Note: the PDK is modified. The flow below ran on ASAP7 with modified .lib files, in which the cells' delays, pin capacitances and power were randomly rescaled. The results are therefore not those of the original ASAP7. The other PDK files (.lef, .gds, wire RC) are unchanged.

--- src/rtl/baopoco_quant_gain_ctrl.sv ---
// Double-buffered quantiser gain table update sequencer: toggle-bit register writes into the shadow bank,
// commits swap the live bank on spectrum sync. Optional bulk fill is enabled by defining QUANT_GAIN_FILL_EN.
module baopoco_quant_gain_ctrl #(
    parameter int ADDR_W = 10,
    parameter int GAIN_W = 16
) (
    input  logic              user_clk,
    input  logic              user_rst_n,
    input  logic [31:0]       reg_data,
    input  logic              sync_in,
    output logic              ram_we,
    output logic [ADDR_W:0]   ram_addr,
    output logic [GAIN_W-1:0] ram_din,
    output logic              bank_sel,
    output logic              commit_pending,
    output logic              busy,
    output logic              err,
    output logic [15:0]       swap_cnt
);

    typedef enum logic [1:0] {
        IDLE  = 2'd0,
        WRITE = 2'd1,
        ARM   = 2'd2
`ifdef QUANT_GAIN_FILL_EN
        , FILL = 2'd3
`endif
    } state_t;

    state_t              state_r;
    logic                prev_wr_r;
    logic                prev_cm_r;
    logic                held_wr_r;
    logic                held_cm_r;
    logic [ADDR_W-1:0]   held_addr_r;
    logic [GAIN_W-1:0]   held_gain_r;
    logic                wr_ev_s;
    logic                cm_ev_s;
    logic                idle_s;
    logic [ADDR_W-1:0]   ev_addr_s;
    logic [GAIN_W-1:0]   ev_gain_s;
    logic [ADDR_W-1:0]   src_addr_s;
    logic [GAIN_W-1:0]   src_gain_s;
    logic                start_wr_s;
    logic                start_arm_s;
    logic                take_wr_s;
    logic                park_wr_s;
    logic                wr_full_s;
    logic                park_cm_s;
    logic                drop_s;
    logic                unused_s;
`ifdef QUANT_GAIN_FILL_EN
    logic                held_fill_r;
    logic                ev_fill_s;
    logic                src_fill_s;
    assign ev_fill_s = reg_data[29];
`endif

    assign wr_ev_s   = reg_data[31] ^ prev_wr_r;
    assign cm_ev_s   = reg_data[30] ^ prev_cm_r;
    assign ev_addr_s = reg_data[16 +: ADDR_W];
    assign ev_gain_s = reg_data[GAIN_W-1:0];
    assign idle_s    = (state_r == IDLE);
    assign unused_s  = ^reg_data;

    // A parked write always wins over a fresh event; the fresh one then takes the freed slot.
    assign start_wr_s  = idle_s && (held_wr_r || wr_ev_s);
    assign start_arm_s = idle_s && !start_wr_s && (held_cm_r || cm_ev_s);
    assign take_wr_s   = idle_s && held_wr_r;
    assign park_wr_s   = wr_ev_s && !(idle_s && !held_wr_r);
    assign wr_full_s   = held_wr_r && !take_wr_s;
    assign park_cm_s   = cm_ev_s && (state_r != ARM) && !start_arm_s;
    assign drop_s      = (park_wr_s && wr_full_s) || (park_cm_s && held_cm_r);

    // Select write source: the held slot if occupied, else the live event fields.
    always_comb begin
        src_addr_s = ev_addr_s;
        src_gain_s = ev_gain_s;
`ifdef QUANT_GAIN_FILL_EN
        src_fill_s = ev_fill_s;
`endif
        if (held_wr_r) begin
            src_addr_s = held_addr_r;
            src_gain_s = held_gain_r;
`ifdef QUANT_GAIN_FILL_EN
            src_fill_s = held_fill_r;
`endif
        end else begin
            src_addr_s = ev_addr_s;
            src_gain_s = ev_gain_s;
`ifdef QUANT_GAIN_FILL_EN
            src_fill_s = ev_fill_s;
`endif
        end
    end

    // Control FSM with registered RAM port, status outputs and event slots.
    always_ff @(posedge user_clk) begin
        prev_wr_r <= reg_data[31];
        prev_cm_r <= reg_data[30];
        if (!user_rst_n) begin
            state_r        <= IDLE;
            held_wr_r      <= 1'b0;
            held_cm_r      <= 1'b0;
            held_addr_r    <= {ADDR_W{1'b0}};
            held_gain_r    <= {GAIN_W{1'b0}};
`ifdef QUANT_GAIN_FILL_EN
            held_fill_r    <= 1'b0;
`endif
            ram_we         <= 1'b0;
            ram_addr       <= {(ADDR_W+1){1'b0}};
            ram_din        <= {GAIN_W{1'b0}};
            bank_sel       <= 1'b0;
            commit_pending <= 1'b0;
            busy           <= 1'b0;
            err            <= 1'b0;
            swap_cnt       <= 16'd0;
        end else begin
            case (state_r)
                IDLE: begin
                    if (start_wr_s) begin
                        ram_we   <= 1'b1;
                        busy     <= 1'b1;
                        ram_din  <= src_gain_s;
`ifdef QUANT_GAIN_FILL_EN
                        if (src_fill_s) begin
                            state_r  <= FILL;
                            ram_addr <= {~bank_sel, {ADDR_W{1'b0}}};
                        end else begin
                            state_r  <= WRITE;
                            ram_addr <= {~bank_sel, src_addr_s};
                        end
`else
                        state_r  <= WRITE;
                        ram_addr <= {~bank_sel, src_addr_s};
`endif
                    end else if (start_arm_s) begin
                        state_r        <= ARM;
                        commit_pending <= 1'b1;
                    end
                end
                WRITE: begin
                    state_r <= IDLE;
                    ram_we  <= 1'b0;
                    busy    <= 1'b0;
                end
`ifdef QUANT_GAIN_FILL_EN
                FILL: begin
                    if (ram_addr[ADDR_W-1:0] == {ADDR_W{1'b1}}) begin
                        state_r <= IDLE;
                        ram_we  <= 1'b0;
                        busy    <= 1'b0;
                    end else begin
                        ram_addr <= ram_addr + {{ADDR_W{1'b0}}, 1'b1};
                    end
                end
`endif
                ARM: begin
                    if (sync_in) begin
                        state_r        <= IDLE;
                        bank_sel       <= ~bank_sel;
                        swap_cnt       <= swap_cnt + 16'd1;
                        commit_pending <= 1'b0;
                    end
                end
                default: begin
                    state_r        <= IDLE;
                    ram_we         <= 1'b0;
                    busy           <= 1'b0;
                    commit_pending <= 1'b0;
                end
            endcase

            if (park_wr_s && !wr_full_s) begin
                held_wr_r   <= 1'b1;
                held_addr_r <= ev_addr_s;
                held_gain_r <= ev_gain_s;
`ifdef QUANT_GAIN_FILL_EN
                held_fill_r <= ev_fill_s;
`endif
            end else if (take_wr_s) begin
                held_wr_r <= 1'b0;
            end

            if (start_arm_s) begin
                held_cm_r <= 1'b0;
            end else if (park_cm_s) begin
                held_cm_r <= 1'b1;
            end

            if (drop_s) begin
                err <= 1'b1;
            end
        end
    end

endmodule

--- config.mk ---
export PLATFORM = asap7
export DESIGN_NAME = baopoco_quant_gain_ctrl
export DESIGN_NICKNAME = d
export VERILOG_FILES = /design/src/rtl/baopoco_quant_gain_ctrl.sv
export SDC_FILE = /design/constraint.sdc
export NUM_CORES = 1
export LEC_CHECK = 0
export ABC_AREA = 0
export BUFFER_PORTS_ARGS = -buffer_cell BUFx2_ASAP7_75t_R
export CAP_MARGIN = 30
export CORE_ASPECT_RATIO = 1.5
export CORE_MARGIN = 1
export CORE_UTILIZATION = 56
export CORNER = TC
export CTS_CLUSTER_DIAMETER = 25
export DETAILED_ROUTE_END_ITERATION = 10
export PLACE_DENSITY = 0.91
export SLEW_MARGIN = 20
export SYNTH_ARGS = -nofsm -noshare
export SYNTH_HDL_FRONTEND = slang
export SYNTH_SLANG_ARGS = --single-unit
export TC_NLDM_LIB_FILES = /design/modified/asap7sc7p5t_AO_RVT_TT_nldm_211120.lib /design/modified/asap7sc7p5t_INVBUF_RVT_TT_nldm_220122.lib /design/modified/asap7sc7p5t_OA_RVT_TT_nldm_211120.lib /design/modified/asap7sc7p5t_SIMPLE_RVT_TT_nldm_211120.lib /design/modified/asap7sc7p5t_SEQ_RVT_TT_nldm_220123.lib
--- constraint.sdc ---
# times in ps, capacitances in fF
create_clock -name user_clk -period 390 [get_ports user_clk]
set_clock_uncertainty 10 [all_clocks]
set_input_delay 58.5 -clock user_clk [delete_from_list [all_inputs] [get_ports user_clk]]
set_output_delay 58.5 -clock user_clk [all_outputs]
set_load 1 [all_outputs]
--- asap7_excerpts/config.mk ---
# Excerpt of asap7/config.mk
# A value set with ?= is a default, which the design's own settings replace.
export DONT_USE_CELLS          = *x1p*_ASAP7* *xp*_ASAP7*
export DONT_USE_CELLS          += SDF* ICG*
export PLACE_DENSITY ?= 0.60
export MIN_ROUTING_LAYER       ?= M2
export MIN_CLK_ROUTING_LAYER   ?= M4
export MAX_ROUTING_LAYER       ?= M7
--- asap7_excerpts/tech.lef ---
# Excerpt of asap7/lef/asap7_tech_1x_201209.lef
LAYER M2
  TYPE ROUTING ;
  DIRECTION HORIZONTAL ;
  WIDTH 0.018 ;
  PITCH 0.045 0.036 ;
END M2
LAYER M3
  TYPE ROUTING ;
  DIRECTION VERTICAL ;
  PITCH 0.036 ;
  WIDTH 0.018 ;
END M3
LAYER M4
  TYPE ROUTING ;
  DIRECTION HORIZONTAL ;
  PITCH 0.048 ;
  WIDTH 0.024 ;
END M4
LAYER M5
  TYPE ROUTING ;
  DIRECTION VERTICAL ;
  PITCH 0.048 ;
  WIDTH 0.024 ;
END M5
LAYER M6
  TYPE ROUTING ;
  DIRECTION HORIZONTAL ;
  PITCH 0.064 ;
  WIDTH 0.032 ;
END M6
LAYER M7
  TYPE ROUTING ;
  DIRECTION VERTICAL ;
  PITCH 0.064 ;
  WIDTH 0.032 ;
  TYPE ROUTING ;
  DIRECTION VERTICAL ;
END M7
# Excerpt of asap7/lef/asap7sc7p5t_28_R_1x_220121a.lef
SITE asap7sc7p5t
  CLASS CORE ;
  SIZE 0.054 BY 0.270 ;
END asap7sc7p5t
--- asap7_excerpts/setRC.tcl ---
# Excerpt of asap7/setRC.tcl
# Resistance in kohm and capacitance in fF, per um of wire. Final timing uses extracted values instead.
set_layer_rc -layer M2 -resistance 4.62311E-02 -capacitance 1.84542E-01
set_layer_rc -layer M3 -resistance 3.63251E-02 -capacitance 1.53955E-01
set_layer_rc -layer M4 -resistance 2.03083E-02 -capacitance 1.89434E-01
set_layer_rc -layer M5 -resistance 1.93005E-02 -capacitance 1.71593E-01
set_layer_rc -layer M6 -resistance 1.18619E-02 -capacitance 1.76146E-01
set_layer_rc -layer M7 -resistance 1.25311E-02 -capacitance 1.47030E-01
set_wire_rc -signal -resistance 3.23151E-02 -capacitance 1.73323E-01
set_wire_rc -clock -resistance 5.13971E-02 -capacitance 1.44549E-01
--- asap7_excerpts/modified/cells.lib ---
/* modified .lib (not the original values) */
/* Excerpt of the modified library that the flow read. It holds, for a selection of cell families,
   the type with the most instances after synthesis (run 1). Some cells of the worst setup path
   after layout (run 1) are included. Delay tables are given for some arcs of that path, cut to the
   rows and columns near its slews and loads. Of an arc's conditions, only those that set its delay
   on the path are kept. The other tables are samples, cut to their first index points. Units and
   nominal conditions, the same in each file, are given once. Other cells, attributes and tables are
   omitted. */
/* /design/modified/asap7sc7p5t_AO_RVT_TT_nldm_211120.lib (modified) */
library (asap7sc7p5t_AO_RVT_TT_nldm_211120) {
  delay_model : table_lookup;
  capacitive_load_unit (1,ff);
  leakage_power_unit : "1pW";
  time_unit : "1ps";
  voltage_unit : "1V";
  input_threshold_pct_fall : 50;
  input_threshold_pct_rise : 50;
  nom_voltage : 0.7;
  output_threshold_pct_fall : 50;
  output_threshold_pct_rise : 50;
  slew_lower_threshold_pct_fall : 10;
  slew_lower_threshold_pct_rise : 10;
  slew_upper_threshold_pct_fall : 90;
  slew_upper_threshold_pct_rise : 90;
  lu_table_template (delay_template_7x7_x1) {
    variable_1 : input_net_transition;
    variable_2 : total_output_net_capacitance;
  }
  cell (AO21x1_ASAP7_75t_R) {
    area : 0.08748;
    leakage_power () {
      value : 95.8531;
    }
    pin (Y) {
      direction : output;
      function : "(A1 * A2) + (B)";
      max_capacitance : 46.08;
      timing () {
        related_pin : "A1";
        timing_sense : positive_unate;
        timing_type : combinational;
        cell_rise (delay_template_7x7_x1) {
          index_1 ("5, 10, 20");
          index_2 ("0.72, 1.44");
          values ( \
            "22.7185, 27.1775", \
            "24.228, 28.6849", \
            "27.0009, 31.4626" \
          );
        }
      }
    }
    pin (A1) {
      direction : input;
      capacitance : 0.628308;
    }
    pin (A2) {
      direction : input;
      capacitance : 0.644123;
    }
    pin (B) {
      direction : input;
      capacitance : 0.644933;
    }
  }
}
/* /design/modified/asap7sc7p5t_INVBUF_RVT_TT_nldm_220122.lib (modified) */
library (asap7sc7p5t_INVBUF_RVT_TT_nldm_211120) {
  lu_table_template (delay_template_7x7_x1) {
    variable_1 : input_net_transition;
    variable_2 : total_output_net_capacitance;
  }
  power_lut_template (power_template_7x7_x1) {
    variable_1 : input_transition_time;
    variable_2 : total_output_net_capacitance;
  }
  cell (BUFx2_ASAP7_75t_R) {
    area : 0.0729;
    leakage_power () {
      value : 144.612;
    }
    pin (Y) {
      direction : output;
      function : "A";
      max_capacitance : 92.16;
    }
    pin (A) {
      direction : input;
      capacitance : 0.55565;
    }
  }
  cell (BUFx3_ASAP7_75t_R) {
    area : 0.08748;
    pin (Y) {
      direction : output;
      function : "A";
      max_capacitance : 92.16;
      timing () {
        related_pin : "A";
        timing_sense : positive_unate;
        timing_type : combinational;
        cell_rise (delay_template_7x7_x1) {
          index_1 ("10, 20, 40");
          index_2 ("23.04, 46.08");
          values ( \
            "50.2559, 82.9327", \
            "53.6373, 86.3176", \
            "59.4692, 91.9935" \
          );
        }
      }
    }
    pin (A) {
      direction : input;
      capacitance : 0.654774;
    }
  }
  cell (INVx1_ASAP7_75t_R) {
    area : 0.04374;
    leakage_power () {
      value : 43.485;
    }
    pin (Y) {
      direction : output;
      function : "!A";
      max_capacitance : 46.08;
      timing () {
        related_pin : "A";
        timing_sense : negative_unate;
        timing_type : combinational;
        cell_rise (delay_template_7x7_x1) {
          index_1 ("5, 10, 20");
          index_2 ("0.72, 1.44, 2.88");
          values ( \
            "5.80201, 8.26665, 13.0834", \
            "7.30746, 9.75736, 14.5428", \
            "9.73829, 12.8256, 17.7783" \
          );
        }
      }
      internal_power () {
        related_pin : "A";
        rise_power (power_template_7x7_x1) {
          index_1 ("5, 10");
          index_2 ("0.72, 1.44");
          values ( \
            "0.187227, 0.192126", \
            "0.179005, 0.183627" \
          );
        }
      }
    }
    pin (A) {
      direction : input;
      capacitance : 0.68812;
    }
  }
}
/* /design/modified/asap7sc7p5t_OA_RVT_TT_nldm_211120.lib (modified) */
library (asap7sc7p5t_OA_RVT_TT_nldm_211120) {
  lu_table_template (delay_template_7x7_x1) {
    variable_1 : input_net_transition;
    variable_2 : total_output_net_capacitance;
  }
  power_lut_template (power_template_7x7_x1) {
    variable_1 : input_transition_time;
    variable_2 : total_output_net_capacitance;
  }
  cell (OA211x2_ASAP7_75t_R) {
    area : 0.11664;
    leakage_power () {
      value : 156.862;
    }
    pin (Y) {
      direction : output;
      function : "(A1 * B * C) + (A2 * B * C)";
      max_capacitance : 92.16;
      timing () {
        related_pin : "A2";
        timing_sense : positive_unate;
        timing_type : combinational;
        cell_fall (delay_template_7x7_x1) {
          index_1 ("80, 160");
          index_2 ("1.44, 2.88");
          values ( \
            "57.5576, 61.9914", \
            "73.9876, 78.7838" \
          );
        }
      }
      internal_power () {
        related_pin : "C";
        when : "(!A1 * A2 * B)";
        rise_power (power_template_7x7_x1) {
          index_1 ("5, 10, 20");
          index_2 ("1.44, 2.88, 5.76");
          values ( \
            "0.229888, 0.237439, 0.247087", \
            "0.22748, 0.235202, 0.245512", \
            "0.225766, 0.232895, 0.242585" \
          );
        }
      }
    }
    pin (A1) {
      direction : input;
      capacitance : 0.668686;
    }
    pin (A2) {
      direction : input;
      capacitance : 0.708164;
    }
    pin (B) {
      direction : input;
      capacitance : 0.539522;
    }
    pin (C) {
      direction : input;
      capacitance : 0.554102;
    }
  }
}
/* /design/modified/asap7sc7p5t_SIMPLE_RVT_TT_nldm_211120.lib (modified) */
library (asap7sc7p5t_SIMPLE_RVT_TT_nldm_211120) {
  lu_table_template (delay_template_7x7_x1) {
    variable_1 : input_net_transition;
    variable_2 : total_output_net_capacitance;
  }
  cell (AND3x1_ASAP7_75t_R) {
    area : 0.08748;
    leakage_power () {
      value : 107.813;
    }
    pin (Y) {
      direction : output;
      function : "(A * B * C)";
      max_capacitance : 46.08;
      timing () {
        related_pin : "A";
        timing_sense : positive_unate;
        timing_type : combinational;
        cell_rise (delay_template_7x7_x1) {
          index_1 ("5, 10");
          index_2 ("0.72, 1.44");
          values ( \
            "27.379, 32.107", \
            "28.9988, 33.7859" \
          );
        }
      }
    }
    pin (A) {
      direction : input;
      capacitance : 0.566165;
    }
    pin (B) {
      direction : input;
      capacitance : 0.530894;
    }
    pin (C) {
      direction : input;
      capacitance : 0.530198;
    }
  }
  cell (NAND2x1_ASAP7_75t_R) {
    area : 0.08748;
    leakage_power () {
      value : 75.7255;
    }
    pin (Y) {
      direction : output;
      function : "(!A) + (!B)";
      max_capacitance : 46.08;
      timing () {
        related_pin : "A";
        timing_sense : negative_unate;
        timing_type : combinational;
        cell_rise (delay_template_7x7_x1) {
          index_1 ("5, 10, 20");
          index_2 ("0.72, 1.44, 2.88");
          values ( \
            "10.5846, 13.6081, 19.5053", \
            "12.3343, 15.4571, 21.3345", \
            "16.0657, 19.1296, 25.0799" \
          );
        }
      }
    }
    pin (A) {
      direction : input;
      capacitance : 1.23773;
    }
    pin (B) {
      direction : input;
      capacitance : 1.23791;
    }
  }
  cell (NOR2x1_ASAP7_75t_R) {
    area : 0.08748;
    leakage_power () {
      value : 99.296;
    }
    pin (Y) {
      direction : output;
      function : "(!A * !B)";
      max_capacitance : 46.08;
    }
    pin (A) {
      direction : input;
      capacitance : 1.09148;
    }
    pin (B) {
      direction : input;
      capacitance : 1.10873;
    }
  }
  cell (NOR2x2_ASAP7_75t_R) {
    area : 0.1458;
    pin (Y) {
      direction : output;
      function : "(!A * !B)";
      max_capacitance : 92.16;
      timing () {
        related_pin : "A";
        timing_sense : negative_unate;
        timing_type : combinational;
        cell_fall (delay_template_7x7_x1) {
          index_1 ("80, 160");
          index_2 ("11.52, 23.04");
          values ( \
            "68.0709, 95.331", \
            "92.4679, 128.874" \
          );
        }
      }
    }
    pin (A) {
      direction : input;
      capacitance : 2.10456;
    }
    pin (B) {
      direction : input;
      capacitance : 2.2354;
    }
  }
  cell (OR3x1_ASAP7_75t_R) {
    area : 0.08748;
    leakage_power () {
      value : 116.568;
    }
    pin (Y) {
      direction : output;
      function : "(A) + (B) + (C)";
      max_capacitance : 46.08;
      timing () {
        related_pin : "A";
        timing_sense : positive_unate;
        timing_type : combinational;
        cell_rise (delay_template_7x7_x1) {
          index_1 ("5, 10");
          index_2 ("0.72, 1.44");
          values ( \
            "15.8326, 19.4743", \
            "17.8267, 21.4615" \
          );
        }
      }
    }
    pin (A) {
      direction : input;
      capacitance : 0.68615;
    }
    pin (B) {
      direction : input;
      capacitance : 0.641552;
    }
    pin (C) {
      direction : input;
      capacitance : 0.641884;
    }
  }
  cell (XNOR2x2_ASAP7_75t_R) {
    area : 0.16038;
    leakage_power () {
      value : 238.902;
    }
    pin (Y) {
      direction : output;
      function : "(A * B) + (!A * !B)";
      max_capacitance : 92.16;
    }
    pin (A) {
      direction : input;
      capacitance : 1.14773;
    }
    pin (B) {
      direction : input;
      capacitance : 1.10961;
    }
  }
  cell (XOR2x2_ASAP7_75t_R) {
    area : 0.16038;
    pin (Y) {
      direction : output;
      function : "(A * !B) + (!A * B)";
      max_capacitance : 92.16;
      timing () {
        related_pin : "A";
        timing_sense : negative_unate;
        timing_type : combinational;
        when : "B";
        cell_rise (delay_template_7x7_x1) {
          index_1 ("20, 40");
          index_2 ("1.44, 2.88");
          values ( \
            "44.8355, 49.3903", \
            "51.105, 55.7053" \
          );
        }
      }
    }
    pin (A) {
      direction : input;
      capacitance : 1.08659;
    }
    pin (B) {
      direction : input;
      capacitance : 1.147;
    }
  }
}
/* /design/modified/asap7sc7p5t_SEQ_RVT_TT_nldm_220123.lib (modified) */
library (asap7sc7p5t_SEQ_RVT_TT_nldm_220123) {
  lu_table_template (delay_template_7x7) {
    variable_1 : input_net_transition;
    variable_2 : total_output_net_capacitance;
  }
  power_lut_template (passive_power_template_7x1) {
    variable_1 : input_transition_time;
  }
  cell (DFFHQNx1_ASAP7_75t_R) {
    area : 0.2916;
    leakage_power () {
      value : 307.848;
    }
    pin (QN) {
      direction : output;
      function : "IQN";
      max_capacitance : 46.08;
      timing () {
        related_pin : "CLK";
        timing_sense : non_unate;
        timing_type : rising_edge;
        cell_fall (delay_template_7x7) {
          index_1 ("10, 20, 40, 80");
          index_2 ("0.72, 1.44, 2.88");
          values ( \
            "63.6327, 70.6948, 81.9222", \
            "68.049, 75.1132, 86.3383", \
            "75.6598, 82.713, 93.9358", \
            "86.0655, 93.1573, 104.386" \
          );
        }
      }
    }
    pin (CLK) {
      direction : input;
      capacitance : 0.52221;
      internal_power () {
        when : "(!D * !QN)";
        fall_power (passive_power_template_7x1) {
          index_1 ("5, 10");
          values ( \
            "0.923878, 0.918352" \
          );
        }
      }
    }
    pin (D) {
      direction : input;
      capacitance : 0.614704;
    }
    ff (IQN,IQNN) {
      clocked_on : "CLK";
      next_state : "!D";
    }
  }
}
# results with the modified .lib
; ---- Word-level counts from Yosys, hierarchy flattened
; Cells that the tools add are included.
[totals]
ff_bits = 79
in_bits = 35
output_inout_bits = 48
elab_cells = 72
[op_classes]
add_sub_neg = 1
eq_ne = 8
n_mux = 14
bitwise = 6
reduce_logical = 29
[op_table]
columns = operator, n
row1 = 16-bit by 1-bit adder with 16-bit output (second input constant), 1
row2 = 16-bit two-way mux, 1
row3 = 1-bit logical AND, 12
row4 = 10-bit two-way mux, 1
row5 = 2-bit AND reduction, 4
row6 = 1-bit zero test, 6
row7 = 1-bit two-way mux, 6
row8 = 2-bit two-way mux, 3
row9 = 2-bit inequality test (second input constant), 3
row10 = 2-bit by 1-bit inequality test with 1-bit output (second input constant), 2
row11 = 1-bit NOT, 4
row12 = 2-bit one-hot mux with 2 select lines, 1
row13 = 4-bit AND reduction, 1
row14 = 1-bit logical OR, 3
row15 = 3-bit by 1-bit inequality test with 1-bit output (second input constant), 1
row16 = 1-bit one-hot mux with 3 select lines, 1
row17 = 2-bit by 1-bit == test with 1-bit output (second input constant), 1
row18 = 2-bit == test (second input constant), 1
row19 = 2-bit zero test, 1
row20 = 1-bit one-hot mux with 2 select lines, 1
row21 = 2-bit nonzero test, 1
row22 = 2-bit OR reduction, 1
row23 = 1-bit bitwise XOR, 2

; ---- Logic depth before layout (Yosys ltp)
; Gate-level depths: netlist (run 1).
[logic_depth]
depth_word = 10
depth_mapped = 7
mapped_depth_nobuf = 4

; ---- Worst setup path after synthesis (run 1)
; OpenSTA, ideal clock, no wires.
[synth_timing]
path_kind = register -> register
startpoint = reg state_r[0]
endpoint = reg held_addr_r[2]
setup_time_ps = 27.4
arrival_ps = 285.1
t_required_ps = 352.6
path_slack_ps = 67.4
path_stages_with_launch = 7
n_path_buf = 2
period_less_slack_ps = 322.6
path_cell_list = DFFHQNx1 BUFx6f AND2x4 XNOR2x2 NOR2x2 BUFx6f OA211x2
[synth_between]
elab_chain_len = 6
elab_cells_between_ends = 9
classes_between = reduce/logical (9)
[synth_lines]
columns = item, line_no
row1 = from (decl), 30  ; state_t state_r;
row2 = from (signal assigned), 102  ; state_r <= IDLE;
row3 = from (signal assigned), 134  ; state_r <= WRITE;
row4 = from (signal assigned), 138  ; state_r <= ARM;
row5 = 2-bit zero test *, 63  ; assign idle_s = (state_r == IDLE);
row6 = 1-bit logical AND, 69  ; assign take_wr_s = idle_s && held_wr_r;
row7 = 1-bit zero test, 71  ; assign wr_full_s = held_wr_r && !take_wr_s;
row8 = 1-bit logical AND, 71
row9 = 1-bit zero test, 174  ; if (park_wr_s && !wr_full_s) begin
row10 = 1-bit logical AND *, 174
row11 = to (signal assigned), 105  ; held_addr_r <= {ADDR_W{1'b0}};
row12 = to (signal assigned), 176  ; held_addr_r <= ev_addr_s;
row13 = to (decl), 35  ; logic [ADDR_W-1:0] held_addr_r;
; Every way passes the cells marked *; elsewhere a longest branch is shown, timed or not.
; A chain may end at the register's enable or synchronous reset.

; ---- Final worst setup path (run 1)
[layout_timing]
startpoint = reg prev_wr_r
endpoint = reg held_addr_r[3]
[layout_between]
elab_chain_len = 3
[layout_lines]
columns = item, line_no
row1 = from (decl), 31  ; logic prev_wr_r;
row2 = from (signal assigned), 99  ; prev_wr_r <= reg_data[31];
row3 = 1-bit bitwise XOR, 59  ; assign wr_ev_s = reg_data[31] ^ prev_wr_r;
row4 = 1-bit logical AND, 70  ; assign park_wr_s = wr_ev_s && !(idle_s && !held_wr_r);
row5 = 1-bit logical AND, 174
; No other way between the ends.

; ---- Use of the excerpt's cells after synthesis (run 1)
[synth_cell_usage]
columns = cell, n, total_area_um2
row1 = DFFHQNx1, 79, 23.036
row2 = INVx1, 75, 3.280
row3 = OA211x2, 55, 6.415
row4 = AO21x1, 34, 2.974
row5 = NOR2x1, 34, 2.974
row6 = OR3x1, 30, 2.624
row7 = NAND2x1, 29, 2.537
row8 = BUFx2, 24, 1.750
row9 = AND3x1, 11, 0.962
row10 = XNOR2x2, 5, 0.802
row11 = BUFx3, 4, 0.350
row12 = XOR2x2, 2, 0.321
row13 = NOR2x2, 1, 0.146
row14 = types not in the excerpt (15), 58, 7.188
row15 = total, 441, 55.360

; ---- Cell delays on the worst setup path of the routed design (run 1)
; Extracted parasitics: loads include the wires, and delays are computed at the effective capacitance, not at the whole load.
[layout_launch]
path_kind = register -> register
launch_clock_arrival_ps = 67.4
[layout_arcs]
columns = cell, arc, edges, input_wire_delay_ps, input_transition_ps, fanout, load_fF, cell_delay_ps
row1 = DFFHQNx1, CLK to QN, rise to fall, 0.0, 24.1, 1, 1.19, 74.1
row2 = XOR2x2, A to Y, fall to rise, 0.1, 30.5, 2, 1.39, 48.0
row3 = BUFx3, A to Y, rise to rise, 0.0, 15.0, 31, 26.59, 54.9
row4 = NOR2x2, A to Y, rise to fall, 1.2, 93.7, 26, 22.43, 95.5
row5 = OA211x2, A2 to Y, fall to fall, 10.0, 139.4, 1, 0.81, 67.7
[layout_capture]
arrival_ps = 419.0
t_required_ps = 442.8
path_slack_ps = 23.8

# results with the modified .lib
==> reports/summary.txt, run 1 <==
Post-Place Cells: 583
Area of the die: 143 um^2
CTS Buf Count: 9
Fill cells: 500
Worst slew margin: 51.5%
CTS tree: built
Final Cycle Share: 93.9%
Mapped Avg Cell Area: 0.126 um^2
CTS max path bufs: 2
Post-synth cell types: 28
Max cap viols: 0
Clock Tree Root: BUFx4
HPWL after DPL: 721 um
Worst min path class: input port to flip-flop
Site row count: 44
Top cells by area, synth: DFFHQNx1 (42%), OA211x2 (12%), INVx1 (5.9%), AO21x1 (5.4%), NOR2x1 (5.4%)
Top FF cell, synth: DFFHQNx1
Power Density: 13600 nW/um^2
Setup bufs post-CTS: 0
F_max: 2730 MHz
Post-route DRC: 0
Post-synth top cells: DFFHQNx1 (79), INVx1 (75), OA211x2 (55)
IR drop worst, VDD: 3.79 mV
GRT Total Usage: 8.91%
Initial core utilization: 57.9%
Final #Nets: 545
# H-tree levels: 3
Hold slack: 15.9 ps
Synth Register Bits: 79
I/O Pins: 83
Type of origin of the critical path: flip-flop
Endpoint type of the worst setup path: flip-flop
FFs w/ async S/R, synth: 0%
Count of final setup violators: 0
Share of layout cells above drive strength 1: 38.6%
Die height: 14.2 um
Seq/Total Area, Yosys: 41.6%
Clk sinks: 79
Area leader, netlist: DFFHQNx1
Port Buf Inserts: 78
Reg2Reg Depth: 4
Final WL: 997 um
Total negative slack: 0 ps
P_leak: 59.5 nW
Initial drt markers: 79
DR WL/cell: 1.65 um
Worst setup path class: flip-flop to flip-flop
Synth warnings: 1
Drt first pass iters: 4
Ant. Diodes: 0
Worst-margin pin slew: 155 ps
RSZ-0062 raised after global routing: false
Largest net degree at the start of global routing: 53
Hold Fails Final Rpt: 0
Crit path DAT: 419 ps
Post-Layout Cell Count: 603
Latest clock arrival within the worst-skew pair: 69 ps
Post-route ant nets: 0
First-pass GRT wire length: 1.64 mm
Layout overhead on the synthesized area: 14.5%
Worst EP required: 443 ps
Core ar.: 95.6 um^2
Worst-path fanout max: 31
Outcome: complete, no violations
Gpl congestion: 0.543
Die X-Extent: 10.1 um
Mapped Cells: 441
Number of global-route vias before repair: 3889
Fin crit period: 366 ps
Pins over their slew limit: 0
Most frequent cell after synthesis: DFFHQNx1
Global route overflow: 0
Post-CTS resize count: 0
Reg clk slew, reported paths: 24 ps
Yosys top cell area share: 41.6%
Via count: 3968
Synth Net Count: 476
Vias per inst: 6.58
Mapped Area: 55.4 um^2
WHS Path Cells: 3
[final cells by class]
cell class | count | area [um^2] | share of cell area [%]
inverters | 77 | 3.40 | 5.36
clock buffers | 14 | 1.28 | 2.02
flip-flops and latches | 79 | 23.1 | 36.4
repair buffers | 92 | 6.97 | 11.0
clock inverters | 2 | 0.131 | 0.207
multi-input cells | 251 | 26.0 | 41.0
well taps | 88 | 2.57 | 4.05
[registers in the layout, indices dropped and copies added (netlist names)]
register	count
held_addr_r	10
held_gain_r	16
err	1
busy	1
commit_pending	1
ram_din	16
bank_sel	1
ram_addr	11
held_cm_r	1
prev_wr_r	1
state_r	2
prev_cm_r	1
held_wr_r	1
swap_cnt	16
[routing by layer]
metal / wire length, um / up-vias / global-route usage [%]
M1: - / 1616 / -
M2: 333 / 2059 / 17.0
M3: 502 / 238 / 18.8
M4: 108 / 55 / 3.65
M5: 52 / 0 / 3.83
M6: 0 / 0 / 0
M7: 0 / - / 0
[through the flow]
stage	power (mW)	instance area (um^2)	util [%]	worst slack (ps)
5_1_grt	0.883	63.4	66.3	15.3
4_1_cts	0.865	63.4	66.3	30.1
2_1_floorplan	0.710	55.4	-	67.4
6_report	0.863	63.4	66.3	23.8
3_5_place_dp	0.739	61.7	64.5	24.6
3_3_place_gp	0.736	61.7	64.5	27.2
[path summary, 6_finish.rpt]
| kind | startpoint | slack (ps) | endpoint |
|---|---|---|---|
| max | prev_wr_r | 24 | held_addr_r[3] |
| min | reg_data[30] | 16 | prev_cm_r |
| max reg2reg | prev_wr_r | 24 | held_addr_r[3] |
| min reg2reg | held_cm_r | 84 | held_cm_r |
[placed cells by master, fill, tap and decap left out, types with 4 or more instances in the layout]
master | synthesis | final
INVx1 | 75 | 75
XNOR2x2 | 5 | 5
OA21x2 | 6 | 6
NOR2x1 | 34 | 34
OR5x1 | 7 | 7
AO21x1 | 34 | 33
OA211x2 | 55 | 55
AO31x2 | 5 | 5
AND5x1 | 4 | 4
BUFx4 | 0 | 9
DFFHQNx1 | 79 | 78
OR3x1 | 30 | 30
AND2x2 | 9 | 9
OR4x1 | 7 | 7
BUFx2 | 24 | 87
AND3x1 | 11 | 11
NAND2x1 | 29 | 29
BUFx3 | 4 | 8
[power breakdown]
part / internal [mW] / switching [mW]
Combinational: 0.118 / 0.0997
Sequential: 0.477 / 0.0281
Clock: 0.0587 / 0.0819
[timing repair]
item,CTS,global route
endpoints found under the setup margin,0,0
hold buffers,4,0
endpoints found under the hold margin,2,0
[cell families (layout without fill, tap and decap cells)]
kind of cell | count (synthesis) | in the layout | share of synthesized area (%)
buf+inv | 111 | 185 | 11.5
compound gates | 104 | 104 | 21.4
flops | 79 | 79 | 41.6
simple gates | 140 | 140 | 23.4
xor+xnor | 7 | 7 | 2.03
[worst max-delay path, stage by stage, from the launching register on]
cell	delay, ps
DFFHQNx1	74
XOR2x2	48
BUFx3	55
NOR2x2	96
OA211x2	68
Power figures use the tool's default switching activity.
==> run 2: changes to the inputs <==
--- a/config.mk
+++ b/config.mk
@@ -10,11 +10,11 @@
 export CAP_MARGIN = 30
 export CORE_ASPECT_RATIO = 1.5
 export CORE_MARGIN = 1
-export CORE_UTILIZATION = 56
+export CORE_UTILIZATION = 40
 export CORNER = TC
 export CTS_CLUSTER_DIAMETER = 25
 export DETAILED_ROUTE_END_ITERATION = 10
-export PLACE_DENSITY = 0.91
+export PLACE_DENSITY = 0.74
 export SLEW_MARGIN = 20
 export SYNTH_ARGS = -nofsm -noshare
 export SYNTH_HDL_FRONTEND = slang
==> constraint.sdc (replaced) <==
# times in ps, capacitances in fF
create_clock -name user_clk -period 330 [get_ports user_clk]
set_clock_uncertainty 10 [all_clocks]
set_input_delay 49.5 -clock user_clk [delete_from_list [all_inputs] [get_ports user_clk]]
set_output_delay 49.5 -clock user_clk [all_outputs]
set_load 1 [all_outputs]
# results with the modified .lib
==> run 2 against run 1 <==
Effect of this change:
- clock-buffer cell count fell by 3
- final cell count grew 6.5%
- critical path depth increased by 2
- final area grew 4.1%
- non-clock buffer count up 21
- hold slack worse by 9.1 ps
- largest cell class unchanged
- highest routed layer unchanged
==> reports/summary.txt, run 2 (synthesized netlist as in run 1, its figures left out) <==
Worst slew margin: 69.8%
Pins over their slew limit: 0
Total negative slack: 0 ps
Outcome: complete, no violations
Biggest regs: held_gain_r (16), ram_din (16), swap_cnt (16)
P_leak: 63.7 nW
Share of layout cells above drive strength 1: 41.0%
DR WL/cell: 1.67 um
Site row count: 53
Critical Path Source: state_r[0]
Most common cell after layout, fill and taps aside: BUFx2
IR drop worst, VDD: 3.79 mV
Crit path DAT: 381 ps
Post-CTS resize count: 0
Number of global-route vias before repair: 3889
Hold wc startpoint: reg_data[31]
Count of final setup violators: 0
RSZ-0062 raised after global routing: false
HPWL after DPL: 765 um
Hold slack: 6.79 ps
Final WL: 1.07 mm
CTS tree: built
Via count: 4044
Layout overhead on the synthesized area: 19.2%
Worst min path class: input port to flip-flop
CTS max path bufs: 2
Post-route DRC: 0
Drt first pass iters: 4
Vias per inst: 6.30
Post-route ant nets: 0
Max cap viols: 0
First-pass GRT wire length: 1.73 mm
Post-Place Cells: 618
GRT Total Usage: 6.94%
Worst setup path class: flip-flop to flip-flop
Hold Fails Final Rpt: 0
Worst EP required: 386 ps
Initial drt markers: 74
# H-tree levels: 3
Final #Nets: 566
Global route overflow: 0
Critical R2R Launch: state_r[0]
Final Cycle Share: 98.5%
F_max: 3070 MHz
Endpoint type of the worst setup path: flip-flop
Commonest cells after routing, fill and taps aside: BUFx2 (84), DFFHQNx1 (78), INVx1 (75), OA211x2 (55), NOR2x1 (34)
Die X-Extent: 11.6 um
Port Buf Inserts: 78
Core ar.: 137 um^2
Ant. Diodes: 0
Reg clk slew, reported paths: 27 ps
Latest clock arrival within the worst-skew pair: 70 ps
CTS Buf Count: 9
Initial core utilization: 40.5%
Worst-path fanout max: 6
I/O Pins: 83
Gpl congestion: 0.520
Worst-margin pin slew: 96.7 ps
Clock Tree Root: BUFx4
Power Density: 15800 nW/um^2
Fill cells: 732
Largest net degree at the start of global routing: 55
Post-Layout Cell Count: 642
Area of the die: 190 um^2
Clk sinks: 79
Die height: 16.4 um
Type of origin of the critical path: flip-flop
Fin crit period: 325 ps
run 2: cell types whose count changed in the layout (fill, tap and decap cells not counted), sizes merged:
cell	previous run	this run
BUF	106	124
INV	79	82
run 2: report_power, final:
part           switching (mW)  internal [mW]
Clock                   0.109         0.0718
Combinational           0.121          0.147
Sequential             0.0330          0.563
Total                   0.263          0.782
run 2: through the flow:
stage | area [um^2] | power, mW | worst slack (ps) | utilization (%)
floorplan | 55.4 | 0.838 | 7.44 | -
global placement | 63.9 | 0.881 | 8.70 | 46.7
detailed placement | 63.9 | 0.883 | 2.91 | 46.7
CTS | 65.8 | 1.05 | 0.0928 | 48.1
global route | 66.0 | 1.07 | 0.252 | 48.3
finish | 66.0 | 1.04 | 4.79 | 48.3
run 2: layer usage:
layer / vias to the layer above / routed length [um] / global-route usage, %
M7: - / 0 / 0
M6: 0 / 0 / 0
M5: 0 / 42 / 3.04
M4: 49 / 102 / 2.81
M3: 246 / 540 / 14.5
M2: 2091 / 384 / 13.5
M1: 1658 / - / -
run 2: timing repair:
action / 4_1_cts / 5_1_grt
setup buffers: 0 / 2
hold buffers: 5 / 1
endpoints found under the setup margin: 1 / 4
endpoints found under the hold margin: 3 / 1
pin swaps: 1 / 3
run 2: worst max-delay path: stages (launching register included):
cell,delay (ps)
DFFHQNx1,91
BUFx6f,31
INVx2,7
OR4x1,64
BUFx3,35
OR4x1,40
OA211x2,43
run 2: path summary, 6_finish.rpt:
check / slack (ps) / end / depth (start not counted)
max reg2reg: 5 / swap_cnt[9] / 6
min: 7 / prev_wr_r / 3
min reg2reg: 83 / err / 2
max: 5 / swap_cnt[9] / 6
run 2: cell type report:
cell class | count | area, um^2 | share of cell area, %
tap | 106 | 3.09 | 4.68
multi-input combinational | 251 | 26.0 | 39.3
clock buffer | 11 | 1.15 | 1.75
sequential | 79 | 23.1 | 34.9
clock inverter | 5 | 0.379 | 0.574
timing repair buffer | 113 | 8.95 | 13.6
inverter | 77 | 3.40 | 5.15
